<file path="config.mk">
export PLATFORM = asap7
export DESIGN_NAME = err_metric_acc_flat
export DESIGN_NICKNAME = d
export VERILOG_FILES = /design/src/rtl/err_eval_pkg.sv /design/src/rtl/err_metric_acc_if.sv /design/src/rtl/abs_err_calc.sv /design/src/rtl/err_metric_acc.sv /design/src/flat_wrapper.sv
export SDC_FILE = /design/constraint.sdc
export NUM_CORES = 1
export LEC_CHECK = 0
export ABC_AREA = 0
export BUFFER_PORTS_ARGS = -buffer_cell BUFx2_ASAP7_75t_R
export CORE_MARGIN = 1.2
export CORE_UTILIZATION = 53
export CORNER = WC
export DETAILED_ROUTE_END_ITERATION = 8
export HOLD_SLACK_MARGIN = 10.0
export PLACE_DENSITY = 0.87
export SYNTH_ARGS = -nofsm -noshare
export SYNTH_HDL_FRONTEND = slang
export SYNTH_SLANG_ARGS = --single-unit
export TNS_END_PERCENT = 50
</file>
<file path="constraint.sdc">
# times in ps, capacitances in fF
create_clock -name clk -period 566 [get_ports clk]
set_input_delay 0 -clock clk [delete_from_list [all_inputs] [get_ports clk]]
set_output_delay 0 -clock clk [all_outputs]
set_load 0.5 [all_outputs]
</file>
<file path="src/rtl/err_eval_pkg.sv">
// Shared types and width helpers for the error-metric accumulator.
package err_eval_pkg;

  typedef enum logic [1:0] {
    IDLE,
    RUN,
    FLUSH,
    DONE
  } state_e;

  function automatic int max_w(int a, int b);
    return (a > b) ? a : b;
  endfunction

  function automatic int sum_w(int w, int n);
    return w + n;
  endfunction

  function automatic int sq_w(int w, int n);
    return 2 * w + n;
  endfunction

  localparam int N_IN_D     = 4;
  localparam int EXACT_W_D  = 3;
  localparam int APPROX_W_D = 2;
  localparam int W_D        = max_w(EXACT_W_D, APPROX_W_D);
  localparam int CNT_W_D    = N_IN_D + 1;
  localparam int SUM_W_D    = sum_w(W_D, N_IN_D);
  localparam int SQ_W_D     = sq_w(W_D, N_IN_D);

endpackage

</file>
<file path="src/rtl/err_metric_acc_if.sv">
// Input pair handshake between a sweep source and the accumulator.
interface err_metric_acc_if #(
  parameter int EXACT_W  = 3,
  parameter int APPROX_W = 2
);
  logic                in_valid;
  logic                in_ready;
  logic                in_last;
  logic [EXACT_W-1:0]  exact;
  logic [APPROX_W-1:0] approx;

  modport master (
    output in_valid, in_last, exact, approx,
    input  in_ready
  );

  modport slave (
    input  in_valid, in_last, exact, approx,
    output in_ready
  );
endinterface

</file>
<file path="src/rtl/abs_err_calc.sv">
// Combinational |zext(exact) - zext(approx)| in W bits.
module abs_err_calc
  import err_eval_pkg::*;
#(
  parameter  int EXACT_W  = EXACT_W_D,
  parameter  int APPROX_W = APPROX_W_D,
  localparam int W        = max_w(EXACT_W, APPROX_W)
) (
  input  logic [EXACT_W-1:0]  exact_i,
  input  logic [APPROX_W-1:0] approx_i,
  output logic [W-1:0]        err_o
);

  logic [W:0] ex;
  logic [W:0] ap;
  logic [W:0] pos;
  logic [W:0] neg;

  always_comb begin
    ex    = (W+1)'(exact_i);
    ap    = (W+1)'(approx_i);
    pos   = ex - ap;
    neg   = ap - ex;
    err_o = pos[W] ? neg[W-1:0] : pos[W-1:0];
  end

endmodule

</file>
<file path="src/rtl/err_metric_acc.sv">
// Sweep error-metric accumulator: count, max, sum of |exact-approx|.
// Define ERR_MSE_EN to add the sq_sum (sum of e*e) output.
module err_metric_acc
  import err_eval_pkg::*;
#(
  parameter  int N_IN     = N_IN_D,
  parameter  int EXACT_W  = EXACT_W_D,
  parameter  int APPROX_W = APPROX_W_D,
  localparam int W        = max_w(EXACT_W, APPROX_W),
  localparam int CNT_W    = N_IN + 1,
  localparam int SUM_W    = sum_w(W, N_IN),
  localparam int SQ_W     = sq_w(W, N_IN)
) (
  input  logic             clk,
  input  logic             rst_n,
  input  logic             start,
  err_metric_acc_if.slave  in_if,
  output logic             done,
  output logic [CNT_W-1:0] vec_cnt,
  output logic [CNT_W-1:0] err_cnt,
  output logic [W-1:0]     max_err,
  output logic [SUM_W-1:0] sum_err,
  output logic             ovf
`ifdef ERR_MSE_EN
  ,
  output logic [SQ_W-1:0]  sq_sum
`endif
);

  state_e state_q, state_d;

  logic             xfer;
  logic             full;
  logic             accept;
  logic             start_go;
  logic [W-1:0]     e_calc;

  logic [CNT_W-1:0] acc_cnt_q;
  logic             s1_vld_q;
  logic [W-1:0]     s1_e_q;
  logic             s1_nz_q;

  logic [CNT_W-1:0] vec_q;
  logic [CNT_W-1:0] err_q;
  logic [W-1:0]     max_q;
  logic [SUM_W-1:0] sum_q;
  logic             ovf_q;

  assign in_if.in_ready = (state_q == RUN);
  assign xfer     = in_if.in_valid & in_if.in_ready;
  assign full     = (acc_cnt_q == CNT_W'(2 ** N_IN));
  assign accept   = xfer & ~full;
  assign start_go = start & ((state_q == IDLE) | (state_q == DONE));

  abs_err_calc #(
    .EXACT_W  (EXACT_W),
    .APPROX_W (APPROX_W)
  ) u_abs (
    .exact_i  (in_if.exact),
    .approx_i (in_if.approx),
    .err_o    (e_calc)
  );

  always_ff @(posedge clk or negedge rst_n) begin
    if (!rst_n) state_q <= IDLE;
    else        state_q <= state_d;
  end

  always_comb begin
    state_d = state_q;
    unique case (state_q)
      IDLE:  if (start) state_d = RUN;
      RUN:   if (xfer & (full | in_if.in_last)) state_d = FLUSH;
      FLUSH: if (!s1_vld_q) state_d = DONE;
      DONE:  if (start) state_d = RUN;
      default: state_d = IDLE;
    endcase
  end

  // Acceptance count runs ahead of vec_cnt so the overflow drop is decided at transfer time.
  always_ff @(posedge clk or negedge rst_n) begin
    if (!rst_n) begin
      acc_cnt_q <= '0;
      s1_vld_q  <= 1'b0;
      s1_e_q    <= '0;
      s1_nz_q   <= 1'b0;
    end else if (start_go) begin
      acc_cnt_q <= '0;
      s1_vld_q  <= 1'b0;
    end else begin
      s1_vld_q <= accept;
      if (accept) begin
        acc_cnt_q <= acc_cnt_q + CNT_W'(1);
        s1_e_q    <= e_calc;
        s1_nz_q   <= |e_calc;
      end
    end
  end

  always_ff @(posedge clk or negedge rst_n) begin
    if (!rst_n) begin
      vec_q <= '0;
      err_q <= '0;
      max_q <= '0;
      sum_q <= '0;
      ovf_q <= 1'b0;
    end else if (start_go) begin
      vec_q <= '0;
      err_q <= '0;
      max_q <= '0;
      sum_q <= '0;
      ovf_q <= 1'b0;
    end else begin
      if (xfer & full) ovf_q <= 1'b1;
      if (s1_vld_q) begin
        vec_q <= vec_q + CNT_W'(1);
        err_q <= err_q + CNT_W'(s1_nz_q);
        sum_q <= sum_q + SUM_W'(s1_e_q);
        if (s1_e_q > max_q) max_q <= s1_e_q;
      end
    end
  end

`ifdef ERR_MSE_EN
  logic [SQ_W-1:0] sq_q;

  always_ff @(posedge clk or negedge rst_n) begin
    if (!rst_n)        sq_q <= '0;
    else if (start_go) sq_q <= '0;
    else if (s1_vld_q) sq_q <= sq_q + SQ_W'(s1_e_q) * SQ_W'(s1_e_q);
  end

  assign sq_sum = sq_q;
`endif

  assign done    = (state_q == DONE);
  assign vec_cnt = vec_q;
  assign err_cnt = err_q;
  assign max_err = max_q;
  assign sum_err = sum_q;
  assign ovf     = ovf_q;

endmodule

</file>
<file path="src/flat_wrapper.sv">
// flat-port wrapper written by rule: the top's interface ports become plain ports
module err_metric_acc_flat import err_eval_pkg::*;
#(
  parameter  int N_IN     = N_IN_D,
  parameter  int EXACT_W  = EXACT_W_D,
  parameter  int APPROX_W = APPROX_W_D,
  localparam int W        = max_w(EXACT_W, APPROX_W),
  localparam int CNT_W    = N_IN + 1,
  localparam int SUM_W    = sum_w(W, N_IN),
  localparam int SQ_W     = sq_w(W, N_IN)
)
  (clk, rst_n, start, done, vec_cnt, err_cnt, max_err, sum_err, ovf, in_if_in_valid, in_if_in_last, in_if_exact, in_if_approx, in_if_in_ready);
  err_metric_acc_if #(.EXACT_W(EXACT_W), .APPROX_W(APPROX_W)) in_if_i ();
  input  logic clk;
  input  logic rst_n;
  input  logic start;
  output logic done;
  output logic [CNT_W-1:0] vec_cnt;
  output logic [CNT_W-1:0] err_cnt;
  output logic [W-1:0] max_err;
  output logic [SUM_W-1:0] sum_err;
  output logic ovf;
  input wire logic [$bits(in_if_i.in_valid)-1:0] in_if_in_valid;
  input wire logic [$bits(in_if_i.in_last)-1:0] in_if_in_last;
  input wire logic [$bits(in_if_i.exact)-1:0] in_if_exact;
  input wire logic [$bits(in_if_i.approx)-1:0] in_if_approx;
  output wire logic [$bits(in_if_i.in_ready)-1:0] in_if_in_ready;
  assign in_if_i.in_valid = in_if_in_valid;
  assign in_if_i.in_last = in_if_in_last;
  assign in_if_i.exact = in_if_exact;
  assign in_if_i.approx = in_if_approx;
  assign in_if_in_ready = in_if_i.in_ready;
  err_metric_acc #(.N_IN(N_IN), .EXACT_W(EXACT_W), .APPROX_W(APPROX_W)) u_core (.clk(clk), .rst_n(rst_n), .start(start), .in_if(in_if_i), .done(done), .vec_cnt(vec_cnt), .err_cnt(err_cnt), .max_err(max_err), .sum_err(sum_err), .ovf(ovf));
endmodule
</file>
Yosys cells after proc, flatten, opt, wreduce, memory -nomap -nowiden
Index checks and enable logic that the tools add are counted.
- output and inout port bits: 23
- logic and storage cells: 62
- bits of input ports: 10
- flip-flop bits (word level): 33
- magnitude comparators: 1
- add/subtract/negate cells: 6
- bitwise logic cells: 9
- reductions and logical operators: 10
- multiplexer cells: 19
- equal/unequal tests: 7
- operators with widths (cell ; number):
    two-way mux 5 bit ; 6
    two-way mux 7 bit ; 2
    two-way mux 3 bit ; 4
    adder 5 x 1 -> 5 bit (second input constant) ; 2
    nonzero test 2 bit ; 4
    adder 7 x 3 -> 7 bit ; 1
    two-way mux 2 bit ; 3
    case mux 2 bit (3 select lines) ; 1
    adder 5 x 1 -> 5 bit ; 1
    AND 1 bit ; 5
    equality test 5 bit (second input constant) ; 1
    equality test 2 bit (second input constant) ; 2
    inequality test 2 bit (second input constant) ; 2
    AND reduction 2 bit ; 2
    subtractor 3 x 2 -> 4 bit ; 1
    > comparator 3 bit ; 1
    two-way mux 1 bit ; 3
    AND reduction 3 bit ; 1
    OR reduction 3 bit ; 1
    subtractor 2 x 3 -> 3 bit ; 1
    equality test 2 x 1 -> 1 bit (second input constant) ; 1
    logical NOT 2 bit ; 1
    inequality test 2 x 1 -> 1 bit (second input constant) ; 1
    NOT 1 bit ; 2
    other kinds (2) ; 3

Depth between registers and ports, before layout
- depth in word-level cells: 5
- mapped depth: 6
- depth with buffers taken out: 6

Cells and area by module
Synthesis repeated with hierarchy kept, for this count alone.
- cells, all modules: 189
- area, all modules: 27.192 µm²
- modules (own cells, without submodules) (module ; cells each ; area an instance (µm²) ; instances ; seq. area each (µm²)):
    err_metric_acc ; 177 ; 25.792 ; 1 ; 12.510
    abs_err_calc ; 12 ; 1.400 ; 1 ; 0.000

Least setup slack after synthesis
No wires, ideal clock.
- kind: register to register
- start point: register u_core.s1_e_q[1]
- end point: register u_core.sum_q[6], in the netlist u_core.sum_err[6]
- clock period less this slack: 419.4 ps
- arrival: 385.5 ps
- buffers on the path: 0
- data required time: 532.1 ps
- path slack: 146.6 ps
- stages on the path, launching flop included: 7
- cells stage by stage: DFFASRHQNx1 INVx4 FAx1 MAJx2 OR5x2 XNOR2x2 AND2x2
- longest elaborated chain between the ends: 3
- ends and longest elaborated chain (element ; line ; text):
    start: declaration ; err_metric_acc.sv:40 ; logic [W-1:0] s1_e_q;
    start signal: assignment ; err_metric_acc.sv:94 ; s1_e_q <= e_calc;
    adder 7 x 3 -> 7 bit ; err_metric_acc.sv:118 ; sum_q <= sum_q + SUM_W'(s1_e_q);
    two-way mux 7 bit ; err_metric_acc.sv:115 ; if (s1_vld_q) begin
    two-way mux 7 bit ; err_metric_acc.sv:107 ; end else if (start_go) begin
    end signal: assignment ; err_metric_acc.sv:118 ;
    end: declaration ; err_metric_acc.sv:46 ; logic [SUM_W-1:0] sum_q;
No other way between the ends. The select of a mux whose other input is x is not followed.
A chain may end at the register's enable or synchronous reset.

Worst setup path in the final report
Same ends and word-level chain as after synthesis.

==> flow_metrics.tcl <==
set metrics [dict create \
    status "finished clean" \
    hold_depth 5 \
    rows 25 \
    synth_compound_gate_area_share 0.132 \
    grt_pass1_wl_um 747 \
    final_cell_mix "BUFx2 (59), DFFASRHQNx1 (33), TIEHIx1 (33)" \
    max-slew-margin-rel 0.299 \
    drt_wl_total_um 444 \
    drive_above_1_share 0.390 \
    globalRouteOverflowTotal 0 \
    drt_iter0_drc 23 \
    postSynthCellCount 181 \
    cts.path.max_buffers 2 \
    port-buffer-count 32 \
    ys_async_sr_fraction 1.00 \
    cp-start-kind "register" \
    final_common_cell "BUFx2" \
    cts_resized 0 \
    setup_tns_ps 0 \
    setup_viol 0 \
    synth_comb_area_leader "simple AND/OR/NAND/NOR gates" \
    whs_ps 13.3 \
    ir_drop_v 0.00168 \
    ys_types 36 \
    tightest_slew_ps 224 \
    dpl_cell_area_um2 31.0 \
    arrival_ps 485 \
    yosysSeqAreaShare 0.469 \
    final_core_util 0.696 \
    cts_root_buffer "BUFx2" \
    cts_htree_levels 2 \
    die_width_um 9.49 \
    power_density_nw_per_um2 6290 \
    slew_violations 0 \
    finalWorstSetupSlack_ps 129 \
    clock_latency_ps 75 \
    vias 1796 \
    clk_pin_slew_ps 44 \
    synth_adder_area_share 0.0202 \
    synth_xor_area_frac 0.0738 \
    vias_per_cell 5.72 \
    nNetsFinal 275 \
    die_h_um 9.49 \
    initial_utilization 0.563 \
    diodes 0 \
    grt_max_degree 34 \
    dpl.cell_count 287 \
    power_uw 207 \
    grt_use_total 0.0658 \
    drc 0 \
    slowest_delay_ps 129 \
    numCtsBuffers 5 \
    wire_per_inst_um 1.41 \
    cap_violations 0 \
    holdCritPathClass "primary input to register" \
    critPathKind "register to register" \
    p_leak_nw 332 \
    synthFlopType "DFFASRHQNx1" \
    first_pass_iters 3 \
    r2r_cells 6 \
    cts_tree "done" \
    design_area_um2 33.0 \
    place.gp.congestion 0.520 \
    grt_pass1_vias 1707 \
    io_pins 33 \
    area_delta_synth_final_pct 23.6 \
    final.setup_skew_ps 6.36 \
    rsz0062_at_grt "false" \
    finalNonFillerCells 314 \
    cpMaxStageDelayCell "DFFASRHQNx1" \
    crit_fanout 4 \
    end_kind "register" \
    clock.fmax_mhz 2290 \
    cp_cell_sequence "INVx4, FAx1, MAJx2, OR5x2, XNOR2x2, AND2x2" \
    worstPathRequired_ps 613 \
    finalHoldViolations 0 \
    ant_nets 0 \
    yosys_warnings 1 \
    hpwl_um 328 \
    place_ws_ps 135 \
    ys_ff_latch 33 \
    min_period_over_period 0.772 \
    yosys.area_share.simple 0.213 \
    clock_sinks 33 \
    min_period_ps 437 \
    core_area_um2 47.4 \
    post-cts-setup-buffer-count 0 \
    syn_area_um2 26.7 \
    dieArea_um2 90.1 \
    avgSynthCellArea_um2 0.147 \
]
==> sequential cells by signal, indices dropped and copies added (netlist names) <==
register / cells
u_core.acc_cnt_q: 5
u_core.err_cnt: 5
u_core.max_err: 3
u_core.ovf: 1
u_core.s1_e_q: 3
u_core.s1_nz_q: 1
u_core.s1_vld_q: 1
u_core.state_q: 2
u_core.sum_err: 7
u_core.vec_cnt: 5
==> cells in the mapped netlist (2+ instances only) <==
library cell  number  area [um^2]
NOR2x1             6        0.525
XNOR2x2            7         1.12
OA22x2             2        0.292
NAND2x1           11        0.962
BUFx6f             3        0.437
BUFx3              2        0.175
XNOR2x1            3        0.525
AND2x2            10        0.875
OR3x1             13         1.14
OAI21x1            9         1.05
AND3x1            14         1.22
OA211x2            5        0.583
BUFx2              3        0.219
INVx1             28         1.22
DFFASRHQNx1       33         12.5
FAx1               2        0.408
OR2x2              4        0.350
AO21x1             3        0.262
XOR2x2             2        0.321
AOI21x1            2        0.233
OA21x2             4        0.408
==> worst paths after layout <==
| kind | start | to | slack [ps] |
|---|---|---|---|
| worst max-delay path | u_core.s1_e_q[1] | u_core.sum_err[6] | 129 |
| worst min-delay path | in_if_approx[0] | u_core.s1_e_q[0] | 13 |
| worst max register to register | u_core.s1_e_q[1] | u_core.sum_err[6] | 129 |
| worst min register to register | u_core.s1_nz_q | u_core.s1_nz_q | 101 |
| max in group asynchronous | rst_n | u_core.s1_e_q[1] | 480 |
| min in group asynchronous | rst_n | u_core.state_q[0] | 24 |
==> kinds of logic after synthesis <==
kind of cell             count (synthesis)
AO/OA/AOI/OAI                           29
XOR/XNOR                                12
adder cells (fa/ha/maj)                  3
buffers and inverters                   40
flip-flops                              33
other                                    1
AND/OR/NAND/NOR                         63
==> worst max-delay path: cells and delay by family, from the launching register on <==
kind | cells | cell delay (ps)
xor gates and xnor gates | 1 | 46
adders and majority gates | 2 | 93
buffers and inverters | 1 | 28
DFF | 1 | 129
and+or+nand+nor | 2 | 113
==> per-layer routing <==
layer  vias up  wire length (um)  track usage
M1         706                 -            -
M2         981               167        0.142
M3          86               222        0.128
M4          23                36       0.0260
M5           0                18       0.0252
M6           0                 0            0
M7           -                 0            0
==> repair_timing <==
item,CTS,global route
endpoints found under the setup margin,0,0
hold buffers,19,0
hold endpoints to repair,48,0
==> power breakdown <==
group | total (mW) | internal, mW | switching [mW]
clock network | 0.0276 | 0.0110 | 0.0165
logic | 0.0937 | 0.0523 | 0.0411
registers | 0.0862 | 0.0652 | 0.0209
==> final cells by class <==
| type | instances | area, um^2 |
|---|---|---|
| tie | 33 | 1.44 |
| multi-input combinational | 107 | 11.7 |
| sequential | 33 | 12.5 |
| timing repair buffer | 52 | 3.81 |
| clock buffer | 8 | 0.583 |
| tap | 50 | 1.46 |
| inverter | 31 | 1.44 |
| fill | 247 | 14.4 |
No activity file was read; power rests on OpenSTA's default activity.
